<file path="config.mk">
export PLATFORM = ihp-sg13g2
export DESIGN_NAME = mac_rx_frame_check
export DESIGN_NICKNAME = d
export VERILOG_FILES = /design/src/rtl/mac_rx_frame_check.sv
export SDC_FILE = /design/constraint.sdc
export NUM_CORES = 1
export LEC_CHECK = 0
export BUFFER_PORTS_ARGS = -buffer_cell sg13g2_buf_2
export CELL_PAD_IN_SITES_DETAIL_PLACEMENT = 1
export CELL_PAD_IN_SITES_GLOBAL_PLACEMENT = 1
export CORE_MARGIN = 22
export CORE_UTILIZATION = 51
export CTS_CLUSTER_DIAMETER = 100
export DETAILED_ROUTE_END_ITERATION = 8
export HOLD_SLACK_MARGIN = 0.1
export PLACE_DENSITY = 0.84
export SLEW_MARGIN = 20
export SYNTH_ARGS = -nofsm -noshare
export SYNTH_HDL_FRONTEND = slang
export SYNTH_SLANG_ARGS = --single-unit
export TNS_END_PERCENT = 20
</file>
<file path="constraint.sdc">
create_clock -name clk -period 7.55 [get_ports clk]
set_input_delay 1.1325 -clock clk [delete_from_list [all_inputs] [get_ports clk]]
set_output_delay 1.1325 -clock clk [all_outputs]
set_load 0.1 [all_outputs]
</file>
<file path="src/rtl/mac_rx_frame_check.sv">
// MAC receive frame checker: preamble/SFD strip, CRC-32 and length checks, FCS strip,
// frame-tagged output FIFO with per-frame status and saturating good/bad counters.
module mac_rx_frame_check #(
    parameter bit          CHECK_PREAMBLE = 1'b1,
    parameter bit          STRIP_FCS      = 1'b1,
    parameter int unsigned MIN_LEN        = 64,
    parameter int unsigned MAX_LEN        = 1518,
    parameter int unsigned FIFO_DEPTH     = 64,
    parameter int unsigned CNT_W          = 16
) (
    input  logic             clk,
    input  logic             logic_rst,
    input  logic [7:0]       rx_data,
    input  logic             rx_valid,
    input  logic             rx_err,
    output logic [7:0]       m_data,
    output logic             m_valid,
    input  logic             m_ready,
    output logic             m_last,
    output logic [4:0]       m_user,
    output logic [CNT_W-1:0] good_frames,
    output logic [CNT_W-1:0] bad_frames
);
    localparam int unsigned H     = STRIP_FCS ? 5 : 1;
    localparam int unsigned LEN_W = $clog2(MAX_LEN + 2);
    localparam int unsigned AW    = $clog2(FIFO_DEPTH);
    localparam int unsigned CW    = AW + 1;
    localparam logic [31:0] POLY    = 32'hEDB88320;
    localparam logic [31:0] RESIDUE = 32'hDEBB20E3;

    localparam logic [2:0] IDLE = 3'd0;
    localparam logic [2:0] PRE  = 3'd1;
    localparam logic [2:0] DATA = 3'd2;
    localparam logic [2:0] TAIL = 3'd3;
    localparam logic [2:0] DROP = 3'd4;

    typedef struct packed {
        logic [4:0] user;
        logic       last;
        logic [7:0] data;
    } entry_t;

    function automatic logic [31:0] crc_upd(input logic [31:0] crc, input logic [7:0] d);
        logic [31:0] c;
        c = crc ^ {24'h0, d};
        for (int i = 0; i < 8; i++) c = c[0] ? ((c >> 1) ^ POLY) : (c >> 1);
        return c;
    endfunction

    logic [2:0]         state_q, state_d;
    logic               armed_q, armed_d;
    logic               collide_q, collide_d;
    logic [31:0]        crc_q, crc_d;
    logic [LEN_W-1:0]   len_q, len_d;
    logic [2:0]         hcnt_q, hcnt_d;
    logic [H-1:0][7:0]  hold_q, hold_d;
    logic               err_q, err_d;
    logic               ovf_q, ovf_d;
    logic               start, done, accum, data_byte, data_wr, tail_wr, inc_good, inc_bad;
    logic [4:0]         status;
    logic               wr_en;
    entry_t             wr_entry;

    entry_t             mem [FIFO_DEPTH];
    logic [AW-1:0]      wr_ptr, rd_ptr;
    logic [CW-1:0]      mem_cnt;
    logic               rd, space, out_load, mem_re, mem_we;

    assign status = {ovf_q, len_q > LEN_W'(MAX_LEN), len_q < LEN_W'(MIN_LEN), err_q, crc_q != RESIDUE};

    // Frame FSM and per-frame accumulators
    always_comb begin
        state_d   = state_q;
        armed_d   = armed_q | ~rx_valid;
        collide_d = collide_q;
        crc_d     = crc_q;
        len_d     = len_q;
        hcnt_d    = hcnt_q;
        hold_d    = hold_q;
        err_d     = err_q;
        ovf_d     = ovf_q;
        start     = 1'b0;
        done      = 1'b0;
        accum     = 1'b0;
        data_byte = 1'b0;
        data_wr   = 1'b0;
        tail_wr   = 1'b0;
        inc_good  = 1'b0;
        inc_bad   = 1'b0;
        case (state_q)
            IDLE: start = armed_q;
            PRE: begin
                accum = rx_valid;
                if (!rx_valid || (rx_data != 8'h55 && rx_data != 8'hD5)) state_d = DROP;
                else if (rx_data == 8'hD5) state_d = DATA;
            end
            DATA: begin
                if (rx_valid) begin
                    data_byte = 1'b1;
                    accum     = 1'b1;
                end else begin
                    state_d = TAIL;
                end
            end
            TAIL: begin
                if (hcnt_q != 3'(H)) begin
                    inc_bad = 1'b1;
                    done    = 1'b1;
                end else if (space) begin
                    tail_wr  = 1'b1;
                    done     = 1'b1;
                    inc_good = (status == 5'd0);
                    inc_bad  = (status != 5'd0);
                end
                // A frame arriving while the tail waits for space is dropped afterwards
                if (done) begin
                    if (collide_q) begin
                        state_d   = DROP;
                        collide_d = 1'b0;
                    end else begin
                        start = 1'b1;
                    end
                end else if (rx_valid) begin
                    collide_d = 1'b1;
                end
            end
            DROP: begin
                if (!rx_valid) begin
                    inc_bad = 1'b1;
                    state_d = IDLE;
                end
            end
            default: state_d = IDLE;
        endcase

        if (start) begin
            state_d = IDLE;
            crc_d   = '1;
            len_d   = '0;
            hcnt_d  = '0;
            err_d   = 1'b0;
            ovf_d   = 1'b0;
            if (rx_valid) begin
                accum = 1'b1;
                if (!CHECK_PREAMBLE) begin
                    state_d   = DATA;
                    data_byte = 1'b1;
                end else begin
                    state_d = (rx_data == 8'h55) ? PRE : DROP;
                end
            end
        end

        // Oldest held byte is pushed to the FIFO once the hold line is full
        if (data_byte) begin
            crc_d = crc_upd(crc_d, rx_data);
            if (len_d != LEN_W'(MAX_LEN + 1)) len_d = len_d + LEN_W'(1);
            hold_d[0] = rx_data;
            for (int unsigned i = 1; i < H; i++) hold_d[i] = hold_q[i-1];
            if (hcnt_d == 3'(H)) begin
                if (!ovf_d) begin
                    if (space) data_wr = 1'b1;
                    else       ovf_d   = 1'b1;
                end
            end else begin
                hcnt_d = hcnt_d + 3'd1;
            end
        end
        err_d = err_d | (accum & rx_err);

        wr_en         = data_wr | tail_wr;
        wr_entry.user = tail_wr ? status : 5'd0;
        wr_entry.last = tail_wr;
        wr_entry.data = hold_q[H-1];
    end

    always_ff @(posedge clk or posedge logic_rst) begin
        if (logic_rst) begin
            state_q     <= IDLE;
            armed_q     <= 1'b0;
            collide_q   <= 1'b0;
            crc_q       <= '1;
            len_q       <= '0;
            hcnt_q      <= '0;
            hold_q      <= '0;
            err_q       <= 1'b0;
            ovf_q       <= 1'b0;
            good_frames <= '0;
            bad_frames  <= '0;
        end else begin
            state_q   <= state_d;
            armed_q   <= armed_d;
            collide_q <= collide_d;
            crc_q     <= crc_d;
            len_q     <= len_d;
            hcnt_q    <= hcnt_d;
            hold_q    <= hold_d;
            err_q     <= err_d;
            ovf_q     <= ovf_d;
            if (inc_good && good_frames != '1) good_frames <= good_frames + CNT_W'(1);
            if (inc_bad && bad_frames != '1)   bad_frames  <= bad_frames + CNT_W'(1);
        end
    end

    // FWFT FIFO: memory plus the output register; total occupancy limited to FIFO_DEPTH
    assign rd       = m_valid & m_ready;
    assign space    = ((mem_cnt + CW'(m_valid)) != CW'(FIFO_DEPTH)) | rd;
    assign out_load = ~m_valid | rd;
    assign mem_re   = out_load & (mem_cnt != '0);
    assign mem_we   = wr_en & ~(out_load & (mem_cnt == '0));

    always_ff @(posedge clk) begin
        if (mem_we) mem[wr_ptr] <= wr_entry;
    end

    always_ff @(posedge clk or posedge logic_rst) begin
        if (logic_rst) begin
            m_valid <= 1'b0;
            m_data  <= '0;
            m_last  <= 1'b0;
            m_user  <= '0;
            wr_ptr  <= '0;
            rd_ptr  <= '0;
            mem_cnt <= '0;
        end else begin
            if (out_load) begin
                if (mem_re) begin
                    {m_user, m_last, m_data} <= mem[rd_ptr];
                    m_valid <= 1'b1;
                    rd_ptr  <= rd_ptr + AW'(1);
                end else if (wr_en) begin
                    {m_user, m_last, m_data} <= wr_entry;
                    m_valid <= 1'b1;
                end else begin
                    m_valid <= 1'b0;
                end
            end
            if (mem_we) wr_ptr <= wr_ptr + AW'(1);
            if (mem_we && !mem_re)      mem_cnt <= mem_cnt + CW'(1);
            else if (mem_re && !mem_we) mem_cnt <= mem_cnt - CW'(1);
        end
    end
endmodule

</file>
==> results of run 1 <==
## stage by stage
stage	setup WS (ns)	cells	hold WS [ns]	util (%)
floorplan	3.50	4681	0.260	-
global placement	3.41	4700	0.270	54.3
detailed placement	3.25	4700	0.276	54.3
CTS	3.78	4886	0.283	59.0
global route	3.34	4886	0.291	59.0
finish	3.61	4886	0.281	59.0
## final timing paths
| check | to |
|---|---|
| max | mem[6][3] |
| min | mem[2][10] |
| max reg2reg | mem[6][3] |
| min reg2reg | mem[2][10] |
| max in group asynchronous | hold_q[30] |
| min in group asynchronous | good_frames[5] |
## per-layer routing
layer	vias to the layer above	part of all wire (%)	global-route usage [%]	routed length [um]
Metal1	15800	-	-	-
Metal4	11	3.5	0.670	6800
Metal5	-	0.10	0.0124	201
Metal2	15600	54	28.3	104000
Metal3	606	42	17.4	81500
## cell families (layout without fill, tap and decap cells)
family                 after synthesis  count (layout)
AO/OA/AOI/OAI                      443             443
XOR/XNOR                           127             127
buffers and inverters              509             714
flip-flops                        1055            1055
multiplexers                       907             907
other                                1             896
AND/OR/NAND/NOR                    744             744
## report_power, final
group	total (mW)	internal, mW	switching [mW]
registers	7.76	7.67	0.0882
clock network	5.34	3.57	1.77
logic	2.76	1.75	1.01
## registers in the layout, summed over array words and instances, names as in the netlist, 3 cells and up
name and count:
m_user 5, hcnt_q 3, bad_frames 16, mem_cnt 7, m_data 8, good_frames 16, wr_ptr 6, len_q 11
crc_q 32, rd_ptr 6, state_q 3, hold_q 40, mem 896
## worst max-delay path, stage by stage
cell and delay [ns]:
buf_2 0.08, nand2b_1 0.23, nor4_1 0.11, or2_1 0.16, or4_1 0.29, a21o_1 0.25, nor4_1 0.85, nand2_1 0.34
buf_1 0.21, buf_1 0.23, buf_1 0.20, o21ai_1 0.13
## cell usage in the layout, fill, tap and decap left out, types with 8 or more instances in the layout
master and count:
xnor2_1 93, a21o_1 8, nor2b_1 24, o21ai_1 364, buf_1 426, nor2_1 89
mux4_1 291, a22oi_1 20, nand2b_1 35, nand2_1 423, inv_1 44, and2_1 24
nor3_1 26, buf_2 59, a221oi_1 8, dfrbpq_1 1055, nand4_1 17, nand3_1 53
and3_1 10, xor2_1 34, a21oi_1 43, tiehi 896, buf_16 185, mux2_1 616
nor4_1 13
## final cells by class
class                      count  area share [%]
clock buffer                 185            8.01
clock inverter                 1         0.00520
inverter                      43           0.224
multi-input combinational   2221            32.7
sequential                  1055            49.4
tie                          896            6.21
timing repair buffer         485            3.46
==> results.md, run 1 <==
- Status: finished, violations left
- Failing checks: max-fanout violations
- Setup Crit Path Kind: in -> reg
- Post-synthesis compound-gate area fraction: 4.52%
- DRT Pass-1 Iters: 5
- Max Clk Rate: 0.253 GHz
- Pins over their fanout limit: 1
- Vias per std cell: around 6.5
- Mux share of post-synthesis cell area: around a quarter
- VDD IR max: 2.24 mV
- Num CTS Buffers: 181
- Dominant cells by area after synthesis: dfrbpq_1, mux2_1, mux4_1, o21ai_1, nand2_1
- Area post-placement: 96300 sq um
- GRT Overall Usage: 11.3%
- Gpl congestion: between 0.4 and 0.5
- DP HPWL: 139000 um
- Fillers: 10000
- TritonCTS clock tree: done
- Simple-gate share of the synthesized area: 6.60%
- Critical Path End Type: flop
- Register Area: 51700 sq um
- R2R Path Start: m_valid
- Worst setup startpoint: m_ready
- Synth Warn #: 1
- I/O pin count: 60
- XOR/XNOR share of the synthesized area: 2.02%
- Power density over the cells: about 150 nW/um^2
- #FFs+latches synth: between 1000 and 1500
- CTS Hold Bufs: 0
- Top cell type's share of synthesized area: 56.6%
- Worst skew pair latency: between 0.4 and 0.5 ns
- 1st-iter DRT viols: 1640
- Max Buffers Root-to-Sink: 4
- Starting Density: 51.5%
- Max cap viols: 0
- Post-CTS Setup Inserts: 0
- Nets: about 5000
- Skew final: about 0.022 ns
- # DRC: 0
- Slew margin rel.: 57.3%
- Post-Syn Instances: 3786
- Number of port buffers: between 50 and 60
- RSZ-0062 raised after global routing: no
- Final setup fails: 0
- Chip height: 467 um
- Cell Rows: 111
- Clk sinks: about 1100
- Cell with the most instances after synthesis: dfrbpq_1
- Final Cell Area: 105000 sq um
- Htree depth: 5
- Synth top cells by count: dfrbpq_1, mux2_1, nand2_1, o21ai_1, mux4_1
- ANT cells: 0
- Crit share post-route: between 50% and 60%
- Routed WL: 193000 um
- CP Launch Type: input pin
- Share of cells above drive strength 1: under 10%
- Area of the mapped netlist: 91300 sq um
- Multi-input logic area: 34300 sq um
- Slew Limit Fails: 0
- TNS Setup: 0 ns
- Final hold violations: 0
- Flop2flop setup slack: 4.17 ns
- Largest net degree at the start of global routing: 17
- DRT antenna net count: 0
- Clock-pin slew on the worst setup and hold paths: 0.02 ns
- # Taps: 0
- Tmin final: 3.94 ns
- Cell taking the most area after synthesis: dfrbpq_1
- Required time of the worst setup path: 7.82 ns
- Cts repair resizes: 0
- Worst-margin pin slew: roughly 1.1 ns
- Leakage: 4770 nW
- DR WL/cell: ~39 um
- Number of global-route vias before repair: 34700
- Die Wd: between 400 and 500 um
- Clock Tree Root: buf_16
- Power Total: 15.9 mW
- Dominant synthesized flop cell: dfrbpq_1
- Total grt overflow: 0
- Distinct cells, synth: 37
- Crit Path Max Fanout: 8
- Largest family of logic cells by synthesized area: multiplexers
- Area delta synth->final: 14.7%
- Worst min-delay path class: reg -> reg
- Min-delay src: mem[2][10]
- Initial antenna violation count: 0
- Hold-critical path depth: 2
- FF-to-FF path depth: 11
- Seq/Total Area, Yosys: 56.6%
- Average size of a mapped cell: roughly 24 sq um
- Die ar.: 218000 sq um
- First-pass GRT wire length: about 280000 um
- Arrival time worst endpoint: 4.22 ns
- Core ar.: between 150000 and 200000 sq um
- Via count: ~32000
Power figures use the tool's default switching activity.
==> run 2, diff against run 1 <==
--- a/config.mk
+++ b/config.mk
@@ -9,11 +9,11 @@
 export CELL_PAD_IN_SITES_DETAIL_PLACEMENT = 1
 export CELL_PAD_IN_SITES_GLOBAL_PLACEMENT = 1
 export CORE_MARGIN = 22
-export CORE_UTILIZATION = 51
+export CORE_UTILIZATION = 48
 export CTS_CLUSTER_DIAMETER = 100
 export DETAILED_ROUTE_END_ITERATION = 8
 export HOLD_SLACK_MARGIN = 0.1
-export PLACE_DENSITY = 0.84
+export PLACE_DENSITY = 0.83
 export SLEW_MARGIN = 20
 export SYNTH_ARGS = -nofsm -noshare
 export SYNTH_HDL_FRONTEND = slang
==> constraint.sdc (replaced) <==
create_clock -name clk -period 3.5 [get_ports clk]
set_input_delay 0.525 -clock clk [delete_from_list [all_inputs] [get_ports clk]]
set_output_delay 0.525 -clock clk [all_outputs]
set_load 0.1 [all_outputs]
==> run 2 against run 1 <==
Compared with the run above:
- the flow still finishes with violations (max-fanout violations)
- worst hold slack got worse by 0.00077 ns
- die area increased by 5.7%
- combinational power increased by 120%
- global-route usage decreased by 0.56 points
- sequential share of layout area decreased by 0.27 points
- total power increased by 120%
- highest routed layer unchanged
==> results.md, run 2 (synthesized netlist as in run 1, its figures left out) <==
- Slowest stage delay, CP: 0.53 ns
- Worst-margin pin slew: ~1.0 ns
- Initial antenna violation count: 0
- Number of global-route vias before repair: roughly 35000
- # DRC: 0
- Die ar.: 231000 sq um
- DRT Pass-1 Iters: 5
- Final Cell Area: approximately 110000 sq um
- Worst skew pair latency: 0.43 ns
- Skew final: 0.0206 ns
- Slew margin rel.: around 60%
- Required time of the worst setup path: 3.79 ns
- Die Wd: 480 um
- Via count: 32200
- Clk sinks: approximately 1100
- Htree depth: 5
- Crit-path slowest cell: nor2b_1
- Worst min-delay path class: reg -> reg
- Number of port buffers: 59
- Cell class contributing the biggest share of worst-path delay: simple AND/OR/NAND/NOR gates
- Core ar.: 189000 sq um
- CP Launch Type: flop
- Clock-pin slew on the worst setup and hold paths: about 0.020 ns
- DR WL/cell: 39.2 um
- First-pass GRT wire length: 285000 um
- Setup Crit Path Kind: reg -> reg
- Registers with the most flip-flops: mem (896), hold_q (40), crc_q (32)
- Power Total: 34.3 mW
- Final worst slack: roughly 0.41 ns
- Critical Path End Type: flop
- I/O pin count: 60
- Failing checks: max-fanout violations
- Final hold violations: 0
- DRT antenna net count: 0
- Final setup fails: 0
- Area post-placement: 96900 sq um
- Total grt overflow: 0
- Starting Density: 48.2%
- Num CTS Buffers: approximately 180
- Max Clk Rate: 0.324 GHz
- Slew Limit Fails: 0
- Critical path cell sequence: nand3b_1, or4_1, buf_1, a21o_1, nor4_1, buf_1, nor2b_1, buf_2, mux2_1
- Power density over the cells: between 300 and 400 nW/um^2
- DR WL Metal4: 6920 um
- TNS Setup: 0 ns
- Tmin final: 3.09 ns
- Gpl congestion: between 0.5 and 0.6
- DRT Metal2 WL: 105000 um
- Leakage: 5510 nW
- Share of cells above drive strength 1: approximately 6.1%
- Dpl ws: 0.0569 ns
- Chip height: 480 um
- Crit share post-route: 88.3%
- DP HPWL: 142000 um
- Max Buffers Root-to-Sink: 4
- Max FFs per register: 896
- Max cap viols: 0
- Crit Path Max Fanout: 8
- Commonest non-fill, non-tap cell in the layout: dfrbpq_1
- RSZ-0062 raised after global routing: no
- Routed WL: roughly 190000 um
- Status: finished, violations left
- TritonCTS clock tree: done
- Pins over their fanout limit: 1
- Largest net degree at the start of global routing: 17
- Clock Tree Root: buf_16
- Area delta synth->final: 15.3%
- # Taps: 0
- GRT Overall Usage: around 11%
- Most frequent cells in the layout: dfrbpq_1, tiehi, mux2_1
- 1st-iter DRT viols: 1969
- Arrival time worst endpoint: 3.38 ns
- Cell Rows: 115
- Final core utilization: 55.6%
- Worst Path Buf+Inv: 3
- Most used cell, CP: buf_1
- VDD IR max: 6.03 mV
- Top reg by flops: mem
- Metal3 wire len: 81600 um
- CTS Hold Bufs: 0
- Nets: 4947
- Vias per std cell: 6.52
-- run 2: what timing repair did --
item,CTS,global route
gates resized for setup,0,1
setup buffers,0,0
endpoints found under the setup margin,0,10
-- run 2: area by class of cell --
cell class / instances / area, sq um
clock inverters: 1 / 5.44
repair buffers: 536 / 4180
clock buffers: 185 / 8390
tie cells: 896 / 6500
fillers: 10900 / 84200
inverters: 43 / 234
multi-input cells: 2221 / 34300
diodes: 2 / 10.9
flip-flops and latches: 1055 / 51700
-- run 2: routing by layer --
metal	share of wire (%)	up-vias	GRT usage, %
Metal1	-	15900	-
Metal2	54	15600	27.0
Metal3	42	714	16.4
Metal4	3.6	17	0.653
Metal5	0.12	-	0.0279
-- run 2: final timing paths --
check	slack (ns)	cells after the start	start	to
min in group asynchronous	0.46	2	logic_rst	hold_q[13]
setup / recovery	0.41	9	hcnt_q[1]	mem[4][9]
hold reg to reg	0.28	2	mem[30][7]	mem[30][7]
setup reg to reg	0.41	9	hcnt_q[1]	mem[4][9]
hold / removal	0.28	2	mem[30][7]	mem[30][7]
max in group asynchronous	2.12	5	logic_rst	m_data[4]
-- run 2: worst min-delay path, cell delays in order (launching register included) --
cell and delay (ns):
dfrbpq_1 0.17, nand2_1 0.04, o21ai_1 0.04
-- run 2: report_power, final --
group | switching [mW] | internal (mW)
Combinational | 2.21 | 3.81
Clock | 3.82 | 7.69
Sequential | 0.197 | 16.5
Total | 6.22 | 28.0
-- run 2: stage by stage --
| stage | instances | hold slack, ns |
|---|---|---|
| after global routing | 4937 | 0.269 |
| final | 4939 | 0.281 |
| after floorplan | 4681 | 0.260 |
| after global placement | 4751 | 0.271 |
| after CTS | 4937 | 0.256 |
| after detailed placement | 4751 | 0.275 |
==> run 3, diff against run 2 <==
--- a/config.mk
+++ b/config.mk
@@ -5,15 +5,16 @@
 export SDC_FILE = /design/constraint.sdc
 export NUM_CORES = 1
 export LEC_CHECK = 0
+export ABC_AREA = 1
 export BUFFER_PORTS_ARGS = -buffer_cell sg13g2_buf_2
 export CELL_PAD_IN_SITES_DETAIL_PLACEMENT = 1
 export CELL_PAD_IN_SITES_GLOBAL_PLACEMENT = 1
 export CORE_MARGIN = 22
-export CORE_UTILIZATION = 48
+export CORE_UTILIZATION = 46
 export CTS_CLUSTER_DIAMETER = 100
 export DETAILED_ROUTE_END_ITERATION = 8
 export HOLD_SLACK_MARGIN = 0.1
-export PLACE_DENSITY = 0.83
+export PLACE_DENSITY = 0.84
 export SLEW_MARGIN = 20
 export SYNTH_ARGS = -nofsm -noshare
 export SYNTH_HDL_FRONTEND = slang
==> run 3 against run 2 <==
Compared with the run above:
- the flow still finishes with violations (max-fanout violations)
- worst hold slack better by 0.0027 ns
- combinational power up 20%
- cell area up 2.7%
- largest cell class unchanged
==> results.md, run 3 <==
- Worst-margin pin slew: 0.736 ns
- Mux share of post-synthesis cell area: 0.668%
- Core ar.: 200000 sq um
- Registers with the most flip-flops: mem (896), hold_q (40), crc_q (32)
- Worst Hold Path EP: mem[13][11]
- Setup Crit Path Kind: reg -> reg
- Total grt overflow: 0
- Arrival time worst endpoint: 3.29 ns
- Cell Rows: 118
- Htree depth: 5
- # Taps: 0
- Crit-path slowest cell: inv_1
- Die ar.: about 240000 sq um
- Reg2reg end: m_last
- Synth Warn #: 1
- Commonest non-fill, non-tap cell in the layout: nand2_1
- Final setup fails: 0
- TNS Setup: 0 ns
- Cell with the most instances after synthesis: nand2_1
- XOR/XNOR share of the synthesized area: 1.41%
- Min-delay src: mem[13][11]
- Final hold violations: 0
- VDD IR max: around 12 mV
- Most frequent cells in the layout: nand2_1, dfrbpq_1, o21ai_1
- Worst min-delay path class: reg -> reg
- Initial antenna violation count: 0
- Post-synthesis compound-gate area fraction: between 10 and 15%
- Synth top cells by count: nand2_1, dfrbpq_1, o21ai_1, nand3_1, nand2b_1
- Simple-gate share of the synthesized area: 21.0%
- CTS Hold Bufs: 0
- DP HPWL: 168000 um
- Crit share post-route: 86.2%
- I/O pin count: 60
- Max Clk Rate: ~0.33 GHz
- Average size of a mapped cell: 16.3 sq um
- #FFs+latches synth: 1055
- Slew margin rel.: 70.6%
- Via count: 43600
- Critical path cell sequence: buf_1, inv_1, buf_2, buf_2, buf_1, buf_1, nand2b_1, nand3_1, nand3_1, nand3_1, a21oi_1, nor3_1, nor3_1, a21oi_1, o21ai_1
- Status: finished, violations left
- Clock Tree Root: buf_16
- Hold-critical path depth: 2
- CP Launch Type: flop
- Clk sinks: 1055
- Slowest stage delay, CP: 0.35 ns
- Max FFs per register: approximately 900
- Flop2flop setup slack: 0.48 ns
- Vias per std cell: 6.24
- Dpl ws: 0.596 ns
- Cell taking the most area after synthesis: dfrbpq_1
- Tmin final: 3.02 ns
- Leakage: 5600 nW
- Dominant synthesized flop cell: dfrbpq_1
- Worst skew pair latency: approximately 0.42 ns
- TritonCTS clock tree: done
- Slew Limit Fails: 0
- Starting Density: a little under half
- GRT Overall Usage: 11.7%
- Skew final: 0.0133 ns
- Top reg by flops: mem
- Number of port buffers: roughly 60
- ANT cells: 0
- Top cell type's share of synthesized area: 56.0%
- Fillers: 13300
- DRT antenna net count: 0
- FF-to-FF path depth: 15
- Crit Path Max Fanout: 8
- Dominant cells by area after synthesis: dfrbpq_1, o21ai_1, nand2_1, nand3_1, nand2b_1
- Max cap viols: 0
- Critical Path End Type: flop
- RSZ-0062 raised after global routing: no
- Largest net degree at the start of global routing: 17
- DRT Pass-1 Iters: 5
- Seq/Total Area, Yosys: 56.0%
- Post-Syn Instances: about 5700
- Required time of the worst setup path: 3.77 ns
- Clock-pin slew on the worst setup and hold paths: 0.03 ns
- DR WL/cell: roughly 32 um
- Area of the mapped netlist: 92400 sq um
- First-pass GRT wire length: 338000 um
- Gpl congestion: a little under 0.5
- Pins over their fanout limit: 1
- Num CTS Buffers: between 150 and 200
- Nets: 7003
- # DRC: 0
- 1st-iter DRT viols: 2517
- Distinct cells, synth: 33
- Die Wd: 492 um
- Cts repair resizes: 0
- Largest family of logic cells by synthesized area: simple AND/OR/NAND/NOR gates
- Number of global-route vias before repair: 44500
- Failing checks: max-fanout violations
- Routed WL: 225000 um
- Area delta synth->final: 17.1%
- Share of cells above drive strength 1: ~5.2%
- Power density over the cells: 330 nW/um^2
- Max Buffers Root-to-Sink: 4
- Final worst slack: a little under 0.5 ns
- Post-CTS Setup Inserts: 0
- R2R Path Start: rd_ptr[0]
- Chip height: 492 um
run 3: how the worst max path moves through the flow:
| stage | startpoint | endpoint | cells after the start |
|---|---|---|---|
| 3_5_place_dp | rd_ptr[0] | m_data[0] | 14 |
| 6_report | rd_ptr[0] | m_last | 15 |
| 5_1_grt | rd_ptr[0] | m_user[0] | 15 |
| 4_1_cts | rd_ptr[0] | m_data[0] | 14 |
| 3_3_place_gp | rd_ptr[0] | m_last | 13 |
| 2_1_floorplan | logic_rst | armed_q | 1 |
run 3: critical path: cells and delay by family, from the launching register on:
| family | cells | cell delay [ns] |
|---|---|---|
| AND/OR/NAND/NOR | 6 | 0.77 |
| AO/OA/AOI/OAI | 3 | 0.42 |
| buffers and inverters | 6 | 1.38 |
| flip-flops | 1 | 0.29 |
run 3: power by group:
part           total, mW  switching, mW  internal, mW
combinational       7.24           5.35          1.89
sequential          16.7          0.137          16.6
clock               11.7           3.89          7.82
run 3: kinds of logic (layout without fill, tap and decap cells):
kind of cell	Yosys count	in the layout
other cells	1	896
xor+xnor	90	90
compound gates	1401	1401
simple gates	2373	2373
mux	34	34
buf+inv	704	1147
flops	1055	1055
run 3: cell type report:
| cell class | count | area [sq um] | share of cell area [%] |
|---|---|---|---|
| Multi-Input combinational cell | 3898 | 34400 | 31.8 |
| Clock inverter | 2 | 12.7 | 0.0117 |
| Timing Repair Buffer | 805 | 6170 | 5.71 |
| Sequential cell | 1055 | 51700 | 47.8 |
| Tie cell | 896 | 6500 | 6.01 |
| Inverter | 152 | 869 | 0.804 |
| Clock buffer | 188 | 8530 | 7.88 |
run 3: layer usage:
layer	track usage (%)	wire length [um]	up-vias
Metal5	0	45	-
Metal3	18.0	96300	1139
Metal4	0.293	8810	11
Metal2	29.7	120000	20900
Metal1	-	-	21600
run 3: through the flow:
stage          instances  total power [mW]  util [%]  instance area [sq um]  hold WS, ns
2_1_floorplan       6553              21.1         -                  98900        0.260
3_3_place_gp        6806              23.7      49.9                  99600        0.271
3_5_place_dp        6806              23.9      49.9                  99600        0.276
4_1_cts             6996              35.6      54.1                 108000        0.203
5_1_grt             6996              36.8      54.1                 108000        0.230
6_report            6996              35.7      54.1                 108000        0.283
